--- config.mk ---
export PLATFORM = ihp-sg13g2
export DESIGN_NAME = trdb_packet_deframer
export DESIGN_NICKNAME = d
export VERILOG_FILES = /design/src/rtl/trdb_packet_deframer.sv
export SDC_FILE = /design/constraint.sdc
export NUM_CORES = 1
export LEC_CHECK = 0
export BUFFER_PORTS_ARGS = -buffer_cell sg13g2_buf_2
export CELL_PAD_IN_SITES_DETAIL_PLACEMENT = 1
export CELL_PAD_IN_SITES_GLOBAL_PLACEMENT = 1
export CORE_MARGIN = 20
export CORE_UTILIZATION = 45
export CTS_CLUSTER_SIZE = 8
export DETAILED_ROUTE_END_ITERATION = 7
export HOLD_SLACK_MARGIN = 0.03
export PLACE_DENSITY = 0.8
export SLEW_MARGIN = 15
export SYNTH_ARGS = -nofsm -noshare
export SYNTH_HDL_FRONTEND = slang
export SYNTH_SLANG_ARGS = --single-unit
--- constraint.sdc ---
create_clock -name clk_i -period 1.95 [get_ports clk_i]
set_input_delay 0.39 -clock clk_i [delete_from_list [all_inputs] [get_ports clk_i]]
set_output_delay 0.39 -clock clk_i [all_outputs]
set_load 0.02 [all_outputs]
--- src/rtl/trdb_packet_deframer.sv ---
// Rebuilds trace packets from a header-framed byte stream and presents one payload at a time.
// packet_valid_o rises the cycle after the last payload byte; byte_ready_o is low while a packet is held.
module trdb_packet_deframer #(
  parameter int MAX_PAYLOAD_BYTES = 16
) (
  input  logic                           clk_i,
  input  logic                           rst_ni,
  input  logic                           byte_valid_i,
  input  logic [7:0]                     byte_i,
  output logic                           byte_ready_o,
  output logic                           packet_valid_o,
  input  logic                           packet_ready_i,
  output logic [8*MAX_PAYLOAD_BYTES-1:0] payload_o,
  output logic [4:0]                     payload_len_o,
  output logic [1:0]                     flow_o,
  output logic [1:0]                     packet_format_o,
  output logic [1:0]                     packet_f_sync_subformat_o,
  output logic                           err_o,
  output logic [7:0]                     drop_cnt_o
);

  localparam logic [4:0] MAX_LEN = 5'(MAX_PAYLOAD_BYTES);

  typedef enum logic [1:0] {IDLE, COLLECT, HOLD, DISCARD} state_t;

  state_t     state;
  logic [4:0] idx;
  logic [4:0] remaining;

  logic       xfer;
  logic [4:0] hdr_len;
  logic [1:0] hdr_flow;
  logic       hdr_ext;

  assign xfer     = byte_valid_i & byte_ready_o;
  assign hdr_len  = byte_i[4:0];
  assign hdr_flow = byte_i[6:5];
  assign hdr_ext  = byte_i[7];

  // Format fields are a view of the held payload, so they track it exactly.
  assign packet_format_o           = payload_o[1:0];
  assign packet_f_sync_subformat_o = (payload_o[1:0] == 2'b11) ? payload_o[3:2] : 2'b00;

  always_ff @(posedge clk_i or negedge rst_ni) begin
    if (!rst_ni) begin
      state          <= IDLE;
      idx            <= '0;
      remaining      <= '0;
      byte_ready_o   <= 1'b1;
      packet_valid_o <= 1'b0;
      payload_o      <= '0;
      payload_len_o  <= '0;
      flow_o         <= '0;
      err_o          <= 1'b0;
      drop_cnt_o     <= '0;
    end else begin
      err_o <= 1'b0;
      case (state)
        IDLE: begin
          if (xfer) begin
            if (hdr_ext || (hdr_len > MAX_LEN)) begin
              err_o     <= 1'b1;
              remaining <= hdr_len;
              if (drop_cnt_o != 8'hFF) drop_cnt_o <= drop_cnt_o + 8'd1;
              // An extended header with no body has nothing left to skip.
              if (hdr_len != 5'd0) state <= DISCARD;
            end else if (hdr_len != 5'd0) begin
              payload_o     <= '0;
              payload_len_o <= hdr_len;
              flow_o        <= hdr_flow;
              idx           <= '0;
              state         <= COLLECT;
            end
          end
        end
        COLLECT: begin
          if (xfer) begin
            payload_o[{idx, 3'b000} +: 8] <= byte_i;
            idx <= idx + 5'd1;
            if ((idx + 5'd1) == payload_len_o) begin
              state          <= HOLD;
              packet_valid_o <= 1'b1;
              byte_ready_o   <= 1'b0;
            end
          end
        end
        HOLD: begin
          if (packet_ready_i) begin
            state          <= IDLE;
            packet_valid_o <= 1'b0;
            byte_ready_o   <= 1'b1;
          end
        end
        DISCARD: begin
          if (xfer) begin
            remaining <= remaining - 5'd1;
            if (remaining == 5'd1) state <= IDLE;
          end
        end
        default: state <= IDLE;
      endcase
    end
  end

endmodule

==> qor.yml, run 1 <==
yosysMostFrequentCell: "dfrbpq_1"
antenna_found_initial: 0
worstHoldPathCells: 3
synth_top_area_cell: "dfrbpq_1"
critPathCaptureType: "flip-flop"
clock_skew_ps: 7.276
setup.worst_path.class: "flip-flop to flip-flop"
syn_nets: 720
grt_pass1_vias: 6372
globalRouteTotalUtil_pct: 9.723
synthSimpleGateAreaFrac_pct: 15.49
dr.pass1.iters: 4
hold_viol: 0
grt_pass1_wl_um: 50430
critPathBufInv: 1
cts.sinks: 158
timing.hold.ws_ps: 254.0
synth.area.top_cells: "dfrbpq_1 (56%), mux2_1 (15%), nor2_1 (6.3%)"
grt.overflow.total: 0
ys_top_cells_by_count: "dfrbpq_1 (158), nor2_1 (120), mux2_1 (118)"
tightestPinTransition_ps: 426.1
synth_warnings: 1
maxCapViolCount: 0
slowest_delay_ps: 270
start_util_pct: 46.62
rrSetupSlack_ps: 300
p_per_area_nw_per_um2: 577.0
cp-start-kind: "flip-flop"
htreeDepth: 5
violations: "fanout limit"
dpl.hpwl_um: 26570
drv_fanout: 1
synth_xor_area_share_pct: 1.463
worst_hold_path.endpoint: "payload_o[2]"
cts_made_buffers: 49
path_cells: "buf_1, nand2_1, nor3_1, nand3_1, a21oi_2, mux2_1"
crit_arrival_ps: 1900
ys.flop_type: "dfrbpq_1"
synth_compound_area_share_pct: 5.797
die_h_um: 215.7
critPathRequiredTime_ps: 2200
metal3WireLength_um: 15330
num_rows: 45
critPathTopFamily: "simple AND/OR/NAND/NOR gates"
yosysSeqAreaShare_pct: 55.71
routedWlPerCell_um: 35.84
cts.repair.resized: 0
clkSlewWorstSetupHoldPaths_ps: 30
power_mw: 9.692
drt-initial-drc-count: 261
cts_tree: "built"
port_buffers: 161
ys_ff_latch: 158
cp_max_fo: 8
status: "finished, violations left"
synthMuxAreaShare_pct: 15.41
crit_cells: 6
fin_setup_tns_ps: 0
period_share_pct: 84.63
netlist.area_leader.share_pct: 55.71
syn-cell-area_um2: 13890
finalSetupViolCount: 0
die_w_um: 215.7
vias: 5954
drt_wl_total_um: 34020
clock_latency_ps: 370
diodes: 0
synth_cell_types: 32
slew_headroom_pct: 83.01
layout-drive-gt1-share_pct: 24.66
final_nets: 961
cts_setup_buffers: 0
syn_to_final_growth_pct: 20.89
period_needed_ps: 1650
avgSynthCellArea_um2: 19.63
power.leakage_nw: 841.0
grt_setup_unrepaired: "no"
min_from: "byte_i[2]"
drt-metal2-wl_um: 18240
report.final.slew_viol_count: 0
synth_comb_area_leader: "simple AND/OR/NAND/NOR gates"
synth_cells: 708
reg2reg_depth: 6
ant_nets: 0
boundaryPins: 162
r2r_end: "payload_o[57]"
cts_max_path_buffers: 3
slowest_stage: "a21oi_2"
die_area_um2: 46540
wl_metal4_um: 443
r2r_start: "idx[1]"
hold_buffers: 0
cts_root_buf: "buf_8"
gp_congestion: 0.5787
viasPerCell: 6.274
fmax_mhz: 605.9
worstHoldPathType: "primary input to flip-flop"
grt_max_degree: 17
top_layer: "Metal5"
core_um2: 29800
irDropWorstVdd_mv: 11.77
taps: 0
drc: 0
-- where the power goes --
group | switching (mW) | internal (mW) | total (mW)
registers | 0.157 | 4.73 | 4.89
clock network | 1.09 | 2.43 | 3.52
logic | 0.835 | 0.443 | 1.28
total | 2.08 | 7.61 | 9.69
-- routing by layer --
layer   up-vias  track usage [%]
Metal5        -                0
Metal3       92            15.75
Metal1     3000                -
Metal4        2                0
Metal2     2860            24.00
-- per-stage QoR --
step / setup slack [ps] / util, % / std cells / instance area [um2]
floorplan: 417.2 / - / 708 / 13890
global placement: 144.7 / 51.28 / 898 / 15280
detailed placement: 70.15 / 51.28 / 898 / 15280
CTS: 310.4 / 56.37 / 949 / 16800
global route: 148.8 / 56.37 / 949 / 16800
finish: 299.7 / 56.37 / 949 / 16800
-- placed cells by master (no fill, tap or decap), types with 6 or more instances in the layout --
cell and n:
a21oi_2 10, nand4_1 12, nor2b_1 13, nand2b_1 7, buf_2 172, mux2_1 118, xnor2_1 8, buf_8 33
a21oi_1 26, buf_1 78, nand2_1 42, nor2_1 120, nor4_1 7, buf_16 16, dfrbpq_1 158, nor3_1 11
and2_1 21, o21ai_1 21, inv_1 23, a21o_1 13, xor2_1 6, nand3_1 18
-- worst max path at each step --
stage	from	end	slack (ps)
floorplan	byte_i[0]	payload_o[104]	420
global placement	byte_i[1]	payload_o[56]	140
detailed placement	byte_i[2]	payload_o[43]	70
CTS	idx[1]	payload_o[57]	310
global route	idx[1]	payload_o[57]	150
finish	idx[1]	payload_o[57]	300
-- cells by family (layout without fill, tap and decap cells) --
family | after synthesis | in the layout
DFF | 158 | 158
and+or+nand+nor | 261 | 261
AOI/OAI and AO/OA | 76 | 76
xor gates and xnor gates | 14 | 14
muxes | 118 | 118
buffers and inverters | 81 | 322
-- cell type report --
| class | instances | area [um2] |
|---|---|---|
| Fill cell | 1852 | 13000 |
| Sequential cell | 158 | 7740 |
| Multi-Input combinational cell | 469 | 5302 |
| Timing Repair Buffer | 250 | 2126 |
| Clock buffer | 49 | 1504 |
| Inverter | 21 | 114.3 |
| Clock inverter | 2 | 10.89 |
-- sequential cells by signal (all words and copies together), names as in the netlist --
name	count
payload_len_o	5
drop_cnt_o	8
flow_o	2
idx	5
byte_ready_o	1
remaining	5
err_o	1
state	2
payload_o	128
packet_valid_o	1
-- worst register-to-register path: stages, from the launching register on --
cell and delay [ps]:
dfrbpq_1 220, buf_1 200, nand2_1 140, nor3_1 230, nand3_1 220, a21oi_2 270
mux2_1 230
(Power assumes the default switching activity.)
==> run 2, diff against run 1 <==
==> constraint.sdc (replaced) <==
create_clock -name clk_i -period 1.75 [get_ports clk_i]
set_input_delay 0.35 -clock clk_i [delete_from_list [all_inputs] [get_ports clk_i]]
set_output_delay 0.35 -clock clk_i [all_outputs]
set_load 0.02 [all_outputs]
==> qor.yml, run 2 (synthesis gave the netlist of run 1 again) <==
grt_pass1_wl_um: 51600
taps: 0
cp-start-kind: "flip-flop"
cp_max_fo: 8
die_w_um: 215.7
clock_latency_ps: 380
fin_setup_tns_ps: 0
clock_skew_ps: 8.115
fmax_mhz: 608.8
start_util_pct: 46.62
htreeDepth: 5
ant_nets: 0
routedWlPerCell_um: 36.26
cts_tree: "built"
final_nets: 968
cts.sinks: 158
grt_setup_unrepaired: "no"
grt_pass1_vias: 6633
fin_util_pct: 57.25
tightestPinTransition_ps: 391.8
place_ws_ps: 58.27
dr.pass1.iters: 4
report.final.slew_viol_count: 0
cts_root_buf: "buf_8"
viasPerCell: 6.322
drt-initial-drc-count: 359
vias: 6044
syn_to_final_growth_pct: 22.80
layout-drive-gt1-share_pct: 25.94
layout_commonest_cell: "buf_2"
drc: 0
p_per_area_nw_per_um2: 634.1
port_buffers: 161
dpl.hpwl_um: 26260
die_h_um: 215.7
drt_wl_total_um: 34660
boundaryPins: 162
finalSetupViolCount: 0
critPathCaptureType: "flip-flop"
slew_headroom_pct: 84.37
critPathRequiredTime_ps: 2000
diodes: 0
worst_slack_ps: 107.5
crit_arrival_ps: 1900
cts_max_path_buffers: 3
power_frac_clock_pct: 36.2
top_register: "payload_o"
clkSlewWorstSetupHoldPaths_ps: 30
violations: "fanout limit"
maxCapViolCount: 0
hold_buffers: 0
period_needed_ps: 1643
grt_max_degree: 17
pwr-share-comb_pct: 13.3
cts_made_buffers: 49
switching_power_mw: 2.313
period_share_pct: 93.86
grt.overflow.total: 0
cts.repair.resized: 0
cts_setup_buffers: 0
hold_viol: 0
core_um2: 29800
setup.worst_path.class: "flip-flop to flip-flop"
final_cell_mix: "buf_2 (172), dfrbpq_1 (158), nor2_1 (120)"
gp_congestion: 0.5696
top_regs: "payload_o (128), drop_cnt_o (8)"
p_int_mw: 8.507
drv_fanout: 1
irDropWorstVdd_mv: 20.61
num_rows: 45
globalRouteTotalUtil_pct: 9.946
antenna_found_initial: 0
seq_power_share_pct: 50.4
worstHoldPathType: "primary input to flip-flop"
largest_reg_flops: 128
power.leakage_nw: 832.2
die_area_um2: 46540
status: "finished, violations left"
netSwitchingFraction_pct: 21.37
run 2: worst max-delay path, stage by stage, from the launching register on:
cell      delay (ps)
dfrbpq_1         220
buf_1            200
nand2_1          140
nor3_1           250
nand3_1          220
a21oi_2          270
mux2_1           220
run 2: cell type report:
cell class,count,area [um2]
Fill cell,1847,12740
Sequential cell,158,7740
Multi-Input combinational cell,469,5302
Timing Repair Buffer,257,2391
Clock buffer,49,1504
Inverter,21,114.3
Clock inverter,2,10.89
run 2: worst paths after layout:
kind	start	end	slack [ps]	cells after the start
max reg2reg	idx[1]	payload_o[57]	110	6
min	byte_i[5]	payload_o[5]	200	3
min in group asynchronous	rst_ni	remaining[2]	270	1
min reg2reg	drop_cnt_o[5]	drop_cnt_o[5]	290	1
max	idx[1]	payload_o[57]	110	6
max in group asynchronous	rst_ni	payload_o[112]	970	4
run 2: power groups by stage:
stage | Combinational [mW] | Clock [mW] | Sequential, mW
finish | 1.44 | 3.92 | 5.46
global route | 1.57 | 4.11 | 5.49
CTS | 1.43 | 3.95 | 5.46
detailed placement | 1.43 | 0 | 5.50
global placement | 1.36 | 0 | 5.49
floorplan | 0.843 | 0 | 5.51
run 2: stage by stage:
step	cells	total power, mW	hold WS, ps	instance area, um2
2_1_floorplan	708	6.352	280.1	13890
3_3_place_gp	905	6.849	286.7	15550
3_5_place_dp	905	6.924	291.6	15550
4_1_cts	956	10.85	189.5	17060
5_1_grt	956	11.16	207.2	17060
6_report	956	10.82	201.3	17060
run 2: layer usage:
| metal | track usage (%) | wire length [um] |
|---|---|---|
| Metal5 | 0 | 0 |
| Metal4 | 0.2873 | 964 |
| Metal3 | 15.78 | 15360 |
| Metal2 | 24.69 | 18340 |
==> run 3, diff against run 2 <==
--- a/config.mk
+++ b/config.mk
@@ -12,6 +12,7 @@
 export CORE_UTILIZATION = 45
 export CTS_CLUSTER_SIZE = 8
 export DETAILED_ROUTE_END_ITERATION = 7
+export GPL_TIMING_DRIVEN = 0
 export HOLD_SLACK_MARGIN = 0.03
 export PLACE_DENSITY = 0.8
 export SLEW_MARGIN = 15
==> qor.yml, run 3 (synthesis gave the netlist of run 1 again) <==
ant_nets: 0
taps: 0
grt_setup_unrepaired: "no"
clkSlewWorstSetupHoldPaths_ps: 30
gp_congestion: 0.5704
irDropWorstVdd_mv: 13.07
cts_root_buf: "buf_8"
top_register: "payload_o"
dr.pass1.iters: 4
violations: "fanout limit"
die_area_um2: 46540
tightestPinTransition_ps: 434.6
drc: 0
routedWlPerCell_um: 34.84
grt_max_degree: 17
viasPerCell: 6.095
top_regs: "payload_o (128), drop_cnt_o (8)"
finalSetupViolCount: 0
cts_max_path_buffers: 3
setup.worst_path.class: "flip-flop to flip-flop"
slowest_stage: "nor2_1"
grt_pass1_vias: 6457
grt_pass1_wl_um: 50310
period_share_pct: 93.31
boundaryPins: 162
maxCapViolCount: 0
p_per_area_nw_per_um2: 630.4
drt_wl_total_um: 33830
diodes: 0
place_area_um2: 15670
cts_tree: "built"
cp_max_fo: 8
cts_made_buffers: 49
fmax_mhz: 612.4
largest_reg_flops: 128
vias: 5918
crit_arrival_ps: 1890
htreeDepth: 5
cpMostUsedCell: "buf_1"
hold_viol: 0
cp-start-kind: "flip-flop"
layout_commonest_cell: "buf_2"
slew_headroom_pct: 82.67
status: "finished, violations left"
final_cell_mix: "buf_2 (171), dfrbpq_1 (158), nor2_1 (119)"
critPathRequiredTime_ps: 2000
core_um2: 29800
worstHoldPathType: "primary input to flip-flop"
antenna_found_initial: 0
report.final.slew_viol_count: 0
final_area_um2: 17300
path_cells: "buf_2, buf_1, buf_1, buf_1, nor2_1, nand4_1, buf_1, nor2_1, mux2_1"
port_buffers: 155
die_h_um: 215.7
dpl.hpwl_um: 25610
layout-drive-gt1-share_pct: 26.88
drt-initial-drc-count: 226
start_util_pct: 46.62
syn_to_final_growth_pct: 24.50
num_rows: 45
slowest_delay_ps: 230
period_needed_ps: 1633
clock_skew_ps: 5.529
critPathCaptureType: "flip-flop"
power.leakage_nw: 825.7
grt.overflow.total: 0
final_nets: 983
clock_latency_ps: 370
globalRouteTotalUtil_pct: 9.775
drv_fanout: 1
fin_setup_tns_ps: 0
cts.sinks: 158
die_w_um: 215.7
## run 3: critical path, delay by kind of cell (launching register included)
kind	cells	cell delay, ps
buffers and inverters	5	730
and+or+nand+nor	3	510
DFF	1	160
muxes	1	110
## run 3: cell type report
cell class,count,area [um2]
Buffer,59,731.2
Clock inverter,2,10.89
Clock buffer,49,1504
Fill cell,1831,12500
Multi-Input combinational cell,469,5342
Sequential cell,158,7740
Timing Repair Buffer,213,1856
Inverter,21,114.3
## run 3: repair_timing
item	4_1_cts	5_1_grt
setup buffers	0	7
pin swaps	0	3
resized for setup	8	6
hold buffers	0	0
setup endpoints to repair	80	67
## run 3: stage by stage
stage	utilization, %	instances	total power [mW]	hold slack, ps	worst slack (ps)
5_1_grt	58.05	971	11.26	152.9	2.174
3_3_place_gp	51.34	863	6.872	273.3	-813.9
6_report	58.05	971	10.91	171.3	117.1
2_1_floorplan	-	708	6.352	280.1	257.2
4_1_cts	57.77	965	10.89	149.1	-3.887
3_5_place_dp	52.58	914	6.962	287.1	-201.4
## run 3: per-layer routing
metal | routed length, um | GRT usage (%)
Metal5 | 24 | 0
Metal3 | 15700 | 16.24
Metal2 | 17290 | 23.44
Metal4 | 814 | 0.1724
## run 3: path summary, 6_finish.rpt
path,startpoint,to,slack [ps],cells after the start
worst min-delay path,byte_i[0],payload_o[0],170,3
worst max register to register,idx[2],payload_o[87],120,9
max in group asynchronous,rst_ni,payload_o[51],620,5
worst min register to register,drop_cnt_o[4],drop_cnt_o[4],290,1
min in group asynchronous,rst_ni,payload_o[21],370,2
worst max-delay path,idx[2],payload_o[87],120,9
## run 3: power breakdown
part           internal [mW]  switching (mW)  total (mW)
clock                   2.71            1.22        3.93
sequential              5.27           0.137        5.41
combinational          0.577           0.991        1.57
total                   8.56            2.34        10.9
